`src/rtl/prince_round_ctrl_pkg.sv`:
```
// Shared definitions for the Prince round-sequencing controller.
//   state_e          : controller phases IDLE / FWD / MID / BWD
//   SEL_FWD/MID/BWD  : values driven on the datapath phase select `s`
//   cnt_width()      : width of the round index for a given highest index R
package prince_pkg;

  typedef enum logic [1:0] {
    IDLE = 2'd0,
    FWD  = 2'd1,
    MID  = 2'd2,
    BWD  = 2'd3
  } state_e;

  localparam logic [1:0] SEL_FWD = 2'b11;
  localparam logic [1:0] SEL_MID = 2'b10;
  localparam logic [1:0] SEL_BWD = 2'b00;

  // Bits needed to hold round indices 0..r; never less than one.
  function automatic int cnt_width(input int r);
    return (r < 1) ? 1 : $clog2(r + 1);
  endfunction

endpackage

```
`src/rtl/prince_round_ctrl_if.sv`:
```
// Handshake bundle between the requester and the round controller.
//   st, dec_i     : start strobe and mode (requester -> controller)
//   hold          : freeze, only with PRINCE_ROUND_CTRL_HOLD_EN defined
//   act, s, cnt   : datapath active, phase select, first round index
//   dec, done     : latched mode, one-cycle completion pulse
// Modports: master = requester side, slave = controller side.
interface prince_round_ctrl_if #(
  parameter int CW = 3
) ();

  logic          st;
  logic          dec_i;
`ifdef PRINCE_ROUND_CTRL_HOLD_EN
  logic          hold;
`endif
  logic          act;
  logic [1:0]    s;
  logic [CW-1:0] cnt;
  logic          dec;
  logic          done;

  modport master (
    output st, dec_i,
`ifdef PRINCE_ROUND_CTRL_HOLD_EN
    output hold,
`endif
    input  act, s, cnt, dec, done
  );

  modport slave (
    input  st, dec_i,
`ifdef PRINCE_ROUND_CTRL_HOLD_EN
    input  hold,
`endif
    output act, s, cnt, dec, done
  );

endinterface

```
`src/rtl/prince_round_ctrl_rnd_cnt.sv`:
```
// prince_rnd_cnt: loadable up/down round counter stepping by U.
//   clk, rst : clock, synchronous active-high reset (clears to 0)
//   ld       : load ld_val (priority over up/dn)
//   up, dn   : step by +U / -U
//   cnt      : current round index
//   at_top   : cnt + U > R, the forward phase ends this cycle
//   at_zero  : cnt == 0, the backward phase ends this cycle
module prince_rnd_cnt #(
  parameter int R  = 4,
  parameter int U  = 1,
  parameter int CW = 3
) (
  input  logic          clk,
  input  logic          rst,
  input  logic          ld,
  input  logic [CW-1:0] ld_val,
  input  logic          up,
  input  logic          dn,
  output logic [CW-1:0] cnt,
  output logic          at_top,
  output logic          at_zero
);

  // One extra bit so cnt + U cannot overflow when U equals R+1.
  assign at_top  = ({1'b0, cnt} + (CW + 1)'(U)) > (CW + 1)'(R);
  assign at_zero = (cnt == '0);

  // NOTE: state is written with non-blocking assignments so every register
  // samples the pre-edge values of its neighbours.
  always_ff @(posedge clk) begin
    if (rst)     cnt <= '0;
    else if (ld) cnt <= ld_val;
    else if (up) cnt <= cnt + CW'(U);
    else if (dn) cnt <= cnt - CW'(U);
  end

endmodule

```
`src/rtl/prince_round_ctrl.sv`:
```
// prince_round_ctrl: sequences the round-based Prince datapath through a
// forward phase (indices 0..R, U per clock), one middle cycle and a backward
// phase (R+1-U down to 0), then pulses done for one cycle.
//   clk, rst : clock, synchronous active-high reset
//   bus      : prince_round_ctrl_if.slave (st, dec_i, [hold], act, s, cnt,
//              dec, done)
// Optional: define PRINCE_ROUND_CTRL_HOLD_EN to add the hold/freeze input.
module prince_round_ctrl
  import prince_pkg::*;
#(
  parameter int R  = 4,
  parameter int U  = 1,
  parameter int CW = cnt_width(R)
) (
  input  logic                clk,
  input  logic                rst,
  prince_round_ctrl_if.slave  bus
);

  if (U < 1 || ((R + 1) % U) != 0) begin : g_bad_cfg
    $error("prince_round_ctrl: (R+1) must be a positive multiple of U");
  end

  // U == R+1 skips the forward state entirely, so U may not fit in CW bits.
  localparam logic [CW-1:0] FWD_START = (U == R + 1) ? '0 : CW'(U);
  localparam logic [CW-1:0] BWD_START = CW'(R + 1 - U);
  localparam state_e        ST_NEXT   = (U == R + 1) ? MID : FWD;

  state_e        state_q, state_d;
  logic [CW-1:0] cnt_q, cnt_o, ld_val;
  logic          ld, up, dn, at_top, at_zero;
  logic          done_set, done_q, dec_q, hold_w, act_o;
  logic [1:0]    sel_o;

`ifdef PRINCE_ROUND_CTRL_HOLD_EN
  assign hold_w = bus.hold;
`else
  assign hold_w = 1'b0;
`endif

  prince_rnd_cnt #(.R(R), .U(U), .CW(CW)) u_cnt (
    .clk     (clk),
    .rst     (rst),
    .ld      (ld),
    .ld_val  (ld_val),
    .up      (up),
    .dn      (dn),
    .cnt     (cnt_q),
    .at_top  (at_top),
    .at_zero (at_zero)
  );

  // NOTE: every signal gets a default before the case so no path leaves a
  // value unassigned, which would otherwise infer a latch.
  always_comb begin
    state_d  = state_q;
    ld       = 1'b0;
    ld_val   = '0;
    up       = 1'b0;
    dn       = 1'b0;
    done_set = 1'b0;
    act_o    = 1'b0;
    sel_o    = SEL_BWD;
    cnt_o    = '0;

    unique case (state_q)
      IDLE: ;
      FWD: begin
        act_o = 1'b1;
        sel_o = SEL_FWD;
        cnt_o = cnt_q;
        if (at_top) state_d = MID;
        else        up      = 1'b1;
      end
      MID: begin
        act_o   = 1'b1;
        sel_o   = SEL_MID;
        state_d = BWD;
        ld      = 1'b1;
        ld_val  = BWD_START;
      end
      BWD: begin
        act_o = 1'b1;
        cnt_o = cnt_q;
        if (at_zero) begin
          state_d  = IDLE;
          done_set = 1'b1;
        end else begin
          dn = 1'b1;
        end
      end
      default: state_d = IDLE;
    endcase

    // Freeze: outputs keep showing the held state, nothing advances.
    if (hold_w) begin
      state_d  = state_q;
      ld       = 1'b0;
      up       = 1'b0;
      dn       = 1'b0;
      done_set = 1'b0;
    end

    // Start or restart from any state; the aborted run never reports done.
    if (bus.st) begin
      act_o    = 1'b1;
      sel_o    = SEL_FWD;
      cnt_o    = '0;
      state_d  = ST_NEXT;
      ld       = 1'b1;
      ld_val   = FWD_START;
      up       = 1'b0;
      dn       = 1'b0;
      done_set = 1'b0;
    end

    if (rst) begin
      act_o    = 1'b0;
      sel_o    = SEL_BWD;
      cnt_o    = '0;
      state_d  = IDLE;
      done_set = 1'b0;
    end
  end

  always_ff @(posedge clk) begin
    if (rst) begin
      state_q <= IDLE;
      dec_q   <= 1'b0;
      done_q  <= 1'b0;
    end else begin
      state_q <= state_d;
      done_q  <= done_set;
      if (bus.st) dec_q <= bus.dec_i;
    end
  end

  assign bus.act  = act_o;
  assign bus.s    = sel_o;
  assign bus.cnt  = cnt_o;
  assign bus.dec  = dec_q;
  assign bus.done = done_q;

endmodule

```
`src/flat_wrapper.sv`:
```
// flat-port wrapper written by rule: the top's interface ports become plain ports
module prince_round_ctrl_flat import prince_pkg::*;
#(
  parameter int R  = 4,
  parameter int U  = 1,
  parameter int CW = cnt_width(R)
)
  (clk, rst, bus_st, bus_dec_i, bus_act, bus_s, bus_cnt, bus_dec, bus_done);
  prince_round_ctrl_if #(.CW(CW)) bus_i ();
  input  logic clk;
  input  logic rst;
  input wire logic [$bits(bus_i.st)-1:0] bus_st;
  input wire logic [$bits(bus_i.dec_i)-1:0] bus_dec_i;
  output wire logic [$bits(bus_i.act)-1:0] bus_act;
  output wire logic [$bits(bus_i.s)-1:0] bus_s;
  output wire logic [$bits(bus_i.cnt)-1:0] bus_cnt;
  output wire logic [$bits(bus_i.dec)-1:0] bus_dec;
  output wire logic [$bits(bus_i.done)-1:0] bus_done;
  assign bus_i.st = bus_st;
  assign bus_i.dec_i = bus_dec_i;
  assign bus_act = bus_i.act;
  assign bus_s = bus_i.s;
  assign bus_cnt = bus_i.cnt;
  assign bus_dec = bus_i.dec;
  assign bus_done = bus_i.done;
  prince_round_ctrl #(.R(R), .U(U), .CW(CW)) u_core (.clk(clk), .rst(rst), .bus(bus_i));
endmodule
```
`config.mk`:
```
export PLATFORM = asap7
export DESIGN_NAME = prince_round_ctrl_flat
export DESIGN_NICKNAME = d
export VERILOG_FILES = /design/src/rtl/prince_round_ctrl_pkg.sv /design/src/rtl/prince_round_ctrl_if.sv /design/src/rtl/prince_round_ctrl_rnd_cnt.sv /design/src/rtl/prince_round_ctrl.sv /design/src/flat_wrapper.sv
export SDC_FILE = /design/constraint.sdc
export NUM_CORES = 1
export LEC_CHECK = 0
export ABC_AREA = 1
export BUFFER_PORTS_ARGS = -buffer_cell BUFx2_ASAP7_75t_R
export CAP_MARGIN = 20
export CORE_AREA = 1.2 1.2 5.3 5.5
export CORNER = BC
export DETAILED_ROUTE_END_ITERATION = 12
export DIE_AREA = 0 0 6.5 6.7
export HOLD_SLACK_MARGIN = 2.0
export PLACE_DENSITY = 0.73
export SYNTH_ARGS = -nofsm -noshare
export SYNTH_HDL_FRONTEND = slang
export SYNTH_SLANG_ARGS = --single-unit
```
`constraint.sdc`:
```
# times in ps, capacitances in fF
create_clock -name clk -period 188 [get_ports clk]
set_input_delay 18.8 -clock clk [delete_from_list [all_inputs] [get_ports clk]]
set_output_delay 18.8 -clock clk [all_outputs]
set_load 2 [all_outputs]
```
==> results of run 1 <==
==> cell families (layout without fill, tap and decap cells) <==
family          Yosys count  after routing  share of synthesized area [%]
simple gates             23             23                           33.1
compound gates           16             16                           23.9
fa+ha+maj                 1              1                           2.86
flops                     7              7                           28.6
buf+inv                  14             31                           11.5
==> sequential cells by signal (all words and copies together), names as in the netlist <==
name              count
u_core.u_cnt.cnt      3
u_core.state_q        2
u_core.bus.dec        1
u_core.bus.done       1
==> area by class of cell <==
type,count,share of cell area (%)
Timing Repair Buffer,14,11.4
Clock buffer,4,3.16
Sequential cell,7,22.1
Tap cell,30,9.48
Multi-Input combinational cell,40,46.3
Inverter,13,7.58
==> worst paths after layout <==
kind	slack (ps)	endpoint
setup / recovery	19	bus_s[1]
hold / removal	6	u_core.bus.dec$_SDFFE_PP0P_
setup reg to reg	24	u_core.u_cnt.cnt[2]$_SDFFE_PP0P_
hold reg to reg	57	u_core.bus.dec$_SDFFE_PP0P_
==> per-stage QoR <==
stage	cell area [um2]	power, W	cells
3_3_place_gp	8.86	0.000110	103
3_5_place_dp	8.86	0.000111	103
6_report	9.23	0.000158	108
5_1_grt	9.23	0.000165	108
4_1_cts	9.23	0.000159	108
2_1_floorplan	7.13	0.000103	61
==> report_power, final <==
| group | leakage [nW] | switching [W] | internal (W) |
|---|---|---|---|
| clock | 0.174 | 0.0000212 | 0.0000280 |
| sequential | 1.13 | 0.00000347 | 0.0000600 |
| combinational | 4.23 | 0.0000264 | 0.0000194 |
==> routing by layer <==
layer / wire, um / GRT usage [%]
M7: 0 / 0
M6: 0 / 0
M5: 6 / 2.88
M4: 9 / 1.55
M3: 50 / 6.94
M2: 47 / 8.20
==> Yosys cell counts <==
library cell,instances
INVx3,2
BUFx4f,1
NAND2x2,1
INVx2,2
INVx1,8
AO21x1,2
OA21x2,7
AOI21x1,5
AND4x1,1
NOR2x1,4
AND2x2,2
OA211x2,1
AND3x2,1
FAx1,1
OAI21x1,1
AND4x2,3
INVx4,1
DFFHQNx1,7
NAND2x1,8
NOR2x2,3
==> what timing repair did <==
item	in CTS	in global routing
hold endpoints to repair	2	0
hold buffers	1	0
setup endpoints to repair	0	0
==> results.md, run 1 <==
* Routed wire length per instance at between 1 and 1.5 um
* Area inside the core boundary at 16.4 um2
* Wire length reported by the detailed router at about 120 um
* Worst max-slew margin expressed relative to the limit at between 80% and 90%
* Hold violation count in the final report at 0
* Netlist cell types at 20
* Boundary Pins at 12
* Total CTS buffers at 3
* First drt pass iteration count at 2
* Wire length of the first global-routing pass at 206 um
* Max-slew violation count at 0
* Worst slew pin tran at ~46 ps
* Weighted congestion reported at the end of routability-driven placement at roughly 0.45
* Worst Setup End Kind: output port
* Total power divided by cell area at between 15000 and 20000 nW/um2
* Cell family with the largest share of critical-path delay: flip-flops
* Total negative slack at 0 ps
* Sink Count at 7
* Most common cell after layout, fill and taps aside: BUFx2
* HPWL Detailed at 94.9 um
* Routed Antenna Nets at 0
* Unrepaired setup endpoints after global routing: no
* Die span in y at approximately 6.7 um
* Maximum VDD drop at roughly 3.8 mV
* Final worst slack at between 15 and 20 ps
* Ratio of cells with drive above 1 in the final layout at 52.6%
* Clock latency on the worst-skew pair at between 20 and 30 ps
* Category of the most critical setup path: reg -> out
* DIE WIDTH at between 6 and 7 um
* Layout overhead on the synthesized area at 29.4%
* Outcome: finished, final reports clean
* Buffers from clock root to sink, at most at 2
* Critical register-to-register path startpoint: u_core.state_q[1]$_SDFFE_PP0P_
* Beginning of the worst hold path: bus_dec_i
* Leading cell types by total area after synthesis: DFFHQNx1 (29%), OA21x2 (10%), NAND2x1 (9.8%)
* Nets in the synthesized netlist at 66
* Smallest hold slack at between 5 and 6 ps
* Worst slack, placed at ~18 ps
* Utilization after layout at between 50% and 60%
* Reg2reg path depth at 10
* Peak clock frequency supported by timing at 5920 MHz
* Clock transition time at the flip-flop clock pins of the worst setup and hold paths at 11 ps
* Root buf cell: BUFx2
* Worst Path Max Fanout at 5
* Seq/Total Area, Yosys at between 20% and 30%
* Critical path buffer and inverter count at 3
* Synth Warn # at 1
* Proportion of netlist area held by the largest area contributor at between 20% and 30%
* Pin count of the biggest net entering global routing at 11
* Placement row count at 15
* Count of vias placed by the detailed router at 544
* Maximum cell stage delay along the critical path at approximately 44 ps
* Mean instance size in the synthesized netlist at approximately 0.12 um2
* Largest area contributor in the synthesized netlist: DFFHQNx1
* Critical path cell sequence: BUFx3 > INVx4 > AO21x1 > OA21x2 > BUFx2
* MaxCap Viol Count at 0
* Critical path startpoint: u_core.state_q[0]$_SDFFE_PP0P_
* Element type at the critical path start: flop
* TritonCTS clock tree: done
* Leak at 5.54 nW
* IO buf count at 11
* Die footprint at between 40 and 50 um2
* Net count, final at 84
* Post-route clock period utilization at 89.8%
* Final worst path period need at 169 ps
* Worst clock skew at approximately 1.3 ps
* Setup bufs post-CTS at 0
* Area taken by flip-flops and latches at 2.04 um2
* Multi-input gate area in the final layout at roughly 4.3 um2
* Violation count after the first detailed-route iteration at 16
* Synthesized flop and latch total at 7
* Leading cell types in the layout, fill and taps excluded: BUFx2 (16), INVx1 (8), NAND2x1 (8)
* Slowest CP cell: DFFHQNx1
* Via-to-Cell Ratio at 5.04
* Number of inserted diodes at 0
* DRC violation count after routing at 0
* Number of filler instances in the final layout at 110
* Count of final setup violators at 0
* Summed instance area of the synthesized netlist at 7.13 um2
* Worst min-delay path class: in -> reg
* Count of cells along the worst hold path at 2
* Data required, critical path at about 170 ps
* WP data arrival at about 150 ps
* Syn Inst Count at between 60 and 70
* Effective utilization at floorplan at 43.5%
* Total congestion overflow after global routing at 0
* Level count of the clock H-tree at 1
* Logic depth of the worst setup path including buffers at 5
* Overall track demand over capacity in global routing at around 4%
* Via count of the first global-routing pass at 520
* Post-CTS resize count at 0
No activity file was read; power rests on OpenSTA's default activity.
==> run 2, diff against run 1 <==
--- a/config.mk
+++ b/config.mk
@@ -5,15 +5,15 @@
 export SDC_FILE = /design/constraint.sdc
 export NUM_CORES = 1
 export LEC_CHECK = 0
-export ABC_AREA = 1
 export BUFFER_PORTS_ARGS = -buffer_cell BUFx2_ASAP7_75t_R
 export CAP_MARGIN = 20
-export CORE_AREA = 1.2 1.2 5.3 5.5
+export CORE_AREA = 1 1 5.1 5.3
 export CORNER = BC
 export DETAILED_ROUTE_END_ITERATION = 12
-export DIE_AREA = 0 0 6.5 6.7
+export DIE_AREA = 0 0 6.1 6.3
+export GPL_TIMING_DRIVEN = 0
 export HOLD_SLACK_MARGIN = 2.0
-export PLACE_DENSITY = 0.73
+export PLACE_DENSITY = 0.75
 export SYNTH_ARGS = -nofsm -noshare
 export SYNTH_HDL_FRONTEND = slang
 export SYNTH_SLANG_ARGS = --single-unit
==> run 2 against run 1 <==
Against the previous run: setup slack got worse by 15 ps; largest power group unchanged; register-to-register slack worse by 20 ps; clock skew up 0.067 ps; cell area increased by 2.4%.
==> results.md, run 2 <==
* Most common cell after layout, fill and taps aside: BUFx2
* Via-to-Cell Ratio at 5.25
* Netlist cell types at 27
* IO buf count at 10
* Total M4 wirelength after detailed routing at roughly 11 um
* Peak clock frequency supported by timing at roughly 5400 MHz
* Slowest CP cell: DFFHQNx1
* Worst Path Max Fanout at 7
* Worst min-delay path class: in -> reg
* Count of vias placed by the detailed router at 541
* Top flop regs: u_core.u_cnt.cnt: 3 flops, u_core.state_q: 2 flops
* Share of the synthesized area in compound gates (AO/OA/AOI/OAI) at between 20 and 30%
* Leak at ~5.7 nW
* Violation count after the first detailed-route iteration at 5
* Utilization after layout at ~58%
* Number of inserted diodes at 0
* Syn Inst Count at between 50 and 60
* Via count of the first global-routing pass at 535
* Area inside the core boundary at around 16 um2
* Ratio of cells with drive above 1 in the final layout at between 50% and 60%
* Area share of xor/xnor cells in the synthesized design at under 10%
* Int Power at around 0.00011 W
* Portion of total power attributed to sequential cells at between 30% and 40%
* Largest area contributor in the synthesized netlist: DFFHQNx1
* Layout overhead on the synthesized area at 28.1%
* Clock transition time at the flip-flop clock pins of the worst setup and hold paths at about 12 ps
* Net load switching power at around 0.000048 W
* Ys flop type: DFFHQNx1
* Total CTS buffers at 3
* Total power divided by cell area at roughly 17000 nW/um2
* HPWL Detailed at about 100 um
* Synthesized flop and latch total at 7
* Worst max-slew margin expressed relative to the limit at 85.0%
* Worst Setup End Kind: flop
* Share of total power consumed by net switching at 29.8%
* MaxCap Viol Count at 0
* Post-route clock period utilization at between 90% and 100%
* Leading cell types by total area after synthesis: DFFHQNx1 (28%), AO31x2 (6.3%), AND2x2 (4.7%)
* Wire length of the first global-routing pass at 216 um
* Routed wire length per instance at between 1 and 1.5 um
* Worst clock skew at ~1.4 ps
* Level count of the clock H-tree at 1
* Final worst path period need at ~180 ps
* Routed M2 length at roughly 47 um
* WP data arrival at 207 ps
* Category of the most critical setup path: reg -> reg
* Unrepaired setup endpoints after global routing: no
* Net count, final at between 70 and 80
* Leading cell types in the layout, fill and taps excluded: BUFx2 (14), INVx1 (8), DFFHQNx1 (7)
* M3 WL post-DR at 62 um
* Summed instance area of the synthesized netlist at roughly 7.4 um2
* TritonCTS clock tree: done
* Sink Count at 7
* Most flop-heavy register: u_core.u_cnt.cnt
* Maximum VDD drop at slightly above 5 mV
* Critical path cell sequence: BUFx6f > INVx4 > AND4x2 > FAx1 > INVx1 > OA211x2 > AO221x2 > AO31x2
* Nets in the synthesized netlist at 63
* Wire length reported by the detailed router at between 100 and 150 um
* Hold violation count in the final report at 0
* Flip-flop count of the largest register after layout at 3
* Die footprint at just under 40 um2
* Reg2reg path depth at 8
* Commonest cells in the synthesized netlist: INVx1 (8), DFFHQNx1 (7), AND2x2 (4), NOR2x1 (4)
* Overall track demand over capacity in global routing at approximately 4.5%
* Synth Warn # at 1
* Proportion of netlist area held by the largest area contributor at roughly 28%
* Worst slew pin tran at 48.0 ps
* Synth async-reset ratio at 0%
* Outcome: finished, final reports clean
* Count of final setup violators at 0
* Max-slew violation count at 0
* Count of cells along the worst hold path at 2
* Area share of and/or/nand/nor cells after synthesis at approximately 25%
* Weighted congestion reported at the end of routability-driven placement at 0.473
* Pin count of the biggest net entering global routing at 10
* Clock latency on the worst-skew pair at roughly 28 ps
* Die span in y at about 6.3 um
* Critical path buffer and inverter count at 3
* Seq/Total Area, Yosys at between 20 and 30%
* Dominant cell by count in the synthesized netlist: INVx1
* DRC violation count after routing at 0
* Smallest hold slack at between 10 and 15 ps
* Data required, critical path at 211 ps
* Root buf cell: BUFx2
* Combinational power share at just over 30%
* Number of filler instances in the final layout at 94
* Total congestion overflow after global routing at 0
* Cell family with the largest share of critical-path delay: compound AO/OA/AOI/OAI gates
* Post-synthesis adder-cell area fraction at under 10%
* Routed Antenna Nets at 0
* Effective utilization at floorplan at 45.0%
* Mean instance size in the synthesized netlist at around 0.13 um2
* Placement row count at 15
* Boundary Pins at 12
* First drt pass iteration count at 2
* Buffers from clock root to sink, at most at 2
* DIE WIDTH at 6.10 um
* Element type at the critical path start: flop
* Maximum cell stage delay along the critical path at approximately 39 ps
* Logic depth of the worst setup path including buffers at 8
* Dominant combinational cell family by area after synthesis: compound AO/OA/AOI/OAI gates
* Count of hold buffers inserted by post-cts repair at 0
* Clock share of power at between 30% and 40%
==> run 2: cell families (layout without fill, tap and decap cells) <==
| kind of cell | after synthesis | after routing |
|---|---|---|
| XOR/XNOR | 1 | 1 |
| adder cells (fa/ha/maj) | 1 | 1 |
| AO/OA/AOI/OAI | 15 | 15 |
| buffers and inverters | 15 | 30 |
| flip-flops | 7 | 7 |
| AND/OR/NAND/NOR | 19 | 19 |
==> run 2: what timing repair did <==
| action | in CTS | in global routing |
|---|---|---|
| endpoints found under the setup margin | 1 | 1 |
| setup buffers | 0 | 1 |
| cloned | 0 | 0 |
| pin swaps | 0 | 0 |
| resized for setup | 2 | 1 |
==> run 2: stage by stage <==
step                setup TNS (ps)  std cells  total power, W  instance area (um2)  worst slack, ps
floorplan                        0         58        0.000105                 7.38             2.92
global placement             -3.02         98        0.000112                 8.98            -3.02
detailed placement           -4.86         98        0.000112                 8.98            -4.86
CTS                              0        102        0.000161                 9.35             2.38
global route                     0        103        0.000166                 9.45           0.0417
finish                           0        103        0.000163                 9.45             4.16
==> run 2: area by class of cell <==
class	instances	area, um2	share of cell area [%]
Inverter	10	0.539	5.71
Tap cell	30	0.875	9.26
Multi-Input combinational cell	36	4.27	45.2
Sequential cell	7	2.04	21.6
Buffer	5	0.612	6.48
Clock buffer	4	0.292	3.09
Timing Repair Buffer	11	0.816	8.64
==> run 2: path summary, 6_finish.rpt <==
check                                               startpoint                               end  slack (ps)
worst max register to register  u_core.state_q[0]$_SDFFE_PP0P_  u_core.u_cnt.cnt[2]$_SDFFE_PP0P_           4
worst min-delay path                                 bus_dec_i       u_core.bus.dec$_SDFFE_PP0P_          11
worst min register to register     u_core.bus.dec$_SDFFE_PP0P_       u_core.bus.dec$_SDFFE_PP0P_          57
worst max-delay path            u_core.state_q[0]$_SDFFE_PP0P_  u_core.u_cnt.cnt[2]$_SDFFE_PP0P_           4
==> run 2: power groups by stage <==
stage	logic [W]	clock network [W]	registers [W]
final	0.0000494	0.0000498	0.0000636
after global routing	0.0000512	0.0000512	0.0000638
after CTS	0.0000483	0.0000493	0.0000637
after detailed placement	0.0000473	0	0.0000651
after global placement	0.0000467	0	0.0000651
after floorplan	0.0000403	0	0.0000647
==> run 2: routing by layer <==
layer  GRT usage [%]  up-vias  part of all wire, %
M1                 -      224                    -
M2              9.03      288                   37
M3              8.22       23                   49
M4              2.06        6                  8.7
M5              2.83        0                  4.0
M6                 0        0                    0
M7                 0        -                    0
==> run 3, diff against run 2 <==
--- a/config.mk
+++ b/config.mk
@@ -14,6 +14,7 @@
 export GPL_TIMING_DRIVEN = 0
 export HOLD_SLACK_MARGIN = 2.0
 export PLACE_DENSITY = 0.75
+export REMOVE_ABC_BUFFERS = 1
 export SYNTH_ARGS = -nofsm -noshare
 export SYNTH_HDL_FRONTEND = slang
 export SYNTH_SLANG_ARGS = --single-unit
==> run 3 against run 2 <==
Against the previous run: sequential power is 3.8% higher; non-clock buffer count unchanged; largest power group unchanged; setup slack improved by 1.7 ps; clock skew down 0.15 ps; power is 2.8% lower; clock power shrank 2%; via count decreased by 3.1%; sequential share of layout area up 0.76 points; critical path depth down 2; utilization is 1.2 points lower; first-iteration DRC count rose to 3.6 times the previous value; clock-buffer cell count stayed put.
==> results.md, run 3 (synthesis gave the netlist of run 2 again) <==
* Buffers from clock root to sink, at most at 2
* Max-slew violation count at 0
* Via-to-Cell Ratio at 5.09
* Worst slack, placed at -15.8 ps
* Layout overhead on the synthesized area at 25.5%
* Worst max-slew margin expressed relative to the limit at roughly 84%
* Sink Count at 7
* Maximum VDD drop at roughly 4.4 mV
* Category of the most critical setup path: reg -> reg
* Level count of the clock H-tree at 1
* Total congestion overflow after global routing at 0
* Die footprint at ~38 um2
* Final cell count without fillers at 103
* Final worst path period need at between 150 and 200 ps
* Utilization after layout at 56.4%
* Most flop-heavy register: u_core.u_cnt.cnt
* Beginning of the worst hold path: bus_dec_i
* Final worst slack at approximately 6 ps
* Overall track demand over capacity in global routing at under 10%
* Worst setup slack for register-to-register paths at 6 ps
* Worst min-delay path class: in -> reg
* DRC violation count after routing at 0
* First drt pass iteration count at 2
* Hold violation count in the final report at 0
* Worst clock skew at between 1 and 1.5 ps
* Total power divided by cell area at around 17000 nW/um2
* Area inside the core boundary at 16.4 um2
* Number of inserted diodes at 0
* Via count of the first global-routing pass at around 520
* Count of cells along the worst hold path at 2
* Count of vias placed by the detailed router at around 520
* Ratio of cells with drive above 1 in the final layout at 58.9%
* Wire length reported by the detailed router at 120 um
* Reg2reg path depth at 6
* Worst slew pin tran at 50.1 ps
* TritonCTS clock tree: done
* Element type at the critical path start: flop
* MaxCap Viol Count at 0
* DIE WIDTH at about 6 um
* Total CTS buffers at 3
* Most common cell after layout, fill and taps aside: BUFx2
* Count of hold buffers inserted by post-cts repair at 0
* Net count, final at just under 80
* Worst Setup End Kind: flop
* Destination of the worst register-to-register timing path: u_core.u_cnt.cnt[2]$_SDFFE_PP0P_
* Critical register-to-register path startpoint: u_core.u_cnt.cnt[2]$_SDFFE_PP0P_
* Smallest hold slack at between 10 and 15 ps
* Die span in y at roughly 6.3 um
* Placement row count at 15
* Post-placement cell count at 94
* Boundary Pins at 12
* Routed wire length per instance at roughly 1.2 um
* IO buf count at 11
* Worst hold endpoint: u_core.bus.dec$_SDFFE_PP0P_
* WP data arrival at 206 ps
* Clock transition time at the flip-flop clock pins of the worst setup and hold paths at about 11 ps
* Clock latency on the worst-skew pair at between 20 and 30 ps
* Outcome: finished, final reports clean
* Unrepaired setup endpoints after global routing: no
* Count of final setup violators at 0
* Routed Antenna Nets at 0
* Weighted congestion reported at the end of routability-driven placement at 0.457
* Violation count after the first detailed-route iteration at 18
* Root buf cell: BUFx2
* Pin count of the biggest net entering global routing at 10
* Effective utilization at floorplan at roughly 45%
* Leak at 5.56 nW
* Leading cell types in the layout, fill and taps excluded: BUFx2 (15), INVx1 (8), BUFx3 (5), DFFHQNx1 (5)
* Top flop regs: u_core.u_cnt.cnt: 3 flops, u_core.state_q: 2 flops
* HPWL Detailed at 95.4 um
* Flip-flop count of the largest register after layout at 3
* Peak clock frequency supported by timing at 5490 MHz
* Worst Path Max Fanout at 8
* Post-route clock period utilization at between 90% and 100%
* Data required, critical path at roughly 210 ps
* Wire length of the first global-routing pass at slightly above 200 um
## run 3: final cells by class
| cell class | instances | area [um2] |
|---|---|---|
| clock buffer | 4 | 0.292 |
| tap | 30 | 0.875 |
| inverter | 10 | 0.510 |
| fill | 94 | 7.14 |
| multi-input combinational | 36 | 4.27 |
| timing repair buffer | 16 | 1.24 |
| sequential | 7 | 2.07 |
## run 3: timing repair
| item | 4_1_cts | 5_1_grt |
|---|---|---|
| setup endpoints to repair | 1 | 1 |
| setup buffers | 1 | 4 |
| gates resized for setup | 2 | 0 |
| gates cloned | 0 | 0 |
## run 3: metal layers
layer / wire length, um / up-vias / part of all wire [%] / track usage (%)
M1: - / 224 / - / -
M2: 45 / 268 / 38 / 8.93
M3: 57 / 22 / 48 / 7.97
M4: 9 / 10 / 7.5 / 1.03
M5: 7 / 0 / 5.8 / 2.61
M6: 0 / 0 / 0 / 0
M7: 0 / - / 0 / 0
## run 3: how the worst max path moves through the flow
stage / startpoint / endpoint / slack [ps] / depth (start not counted)
3_3_place_gp: u_core.state_q[0]$_SDFFE_PP0P_ / u_core.u_cnt.cnt[2]$_SDFFE_PP0P_ / -14 / 7
2_1_floorplan: u_core.state_q[0]$_SDFFE_PP0P_ / u_core.u_cnt.cnt[2]$_SDFFE_PP0P_ / -5 / 7
4_1_cts: u_core.state_q[1]$_SDFFE_PP0P_ / u_core.u_cnt.cnt[2]$_SDFFE_PP0P_ / 1 / 6
5_1_grt: u_core.u_cnt.cnt[2]$_SDFFE_PP0P_ / u_core.u_cnt.cnt[2]$_SDFFE_PP0P_ / 4 / 6
6_report: u_core.u_cnt.cnt[2]$_SDFFE_PP0P_ / u_core.u_cnt.cnt[2]$_SDFFE_PP0P_ / 6 / 6
3_5_place_dp: u_core.state_q[0]$_SDFFE_PP0P_ / u_core.u_cnt.cnt[2]$_SDFFE_PP0P_ / -16 / 7
## run 3: metrics by stage
stage	area [um2]	TNS [ps]	power, W
floorplan	6.82	-5.18	0.000101
global placement	8.50	-16.7	0.000109
detailed placement	8.50	-19.7	0.000110
CTS	8.91	0	0.000158
global route	9.26	0	0.000165
finish	9.26	0	0.000158
## run 3: power breakdown
| part | switching [W] | internal, W | leakage [nW] |
|---|---|---|---|
| registers | 0.00000554 | 0.0000605 | 1.21 |
| clock network | 0.0000206 | 0.0000280 | 0.174 |
| logic | 0.0000201 | 0.0000236 | 4.17 |
## run 3: worst max-delay path, stage by stage (launching register included)
cell,delay [ps]
DFFHQNx1,55
AND4x2,23
FAx1,19
INVx1,12
OA211x2,27
AO221x2,26
AO31x2,15
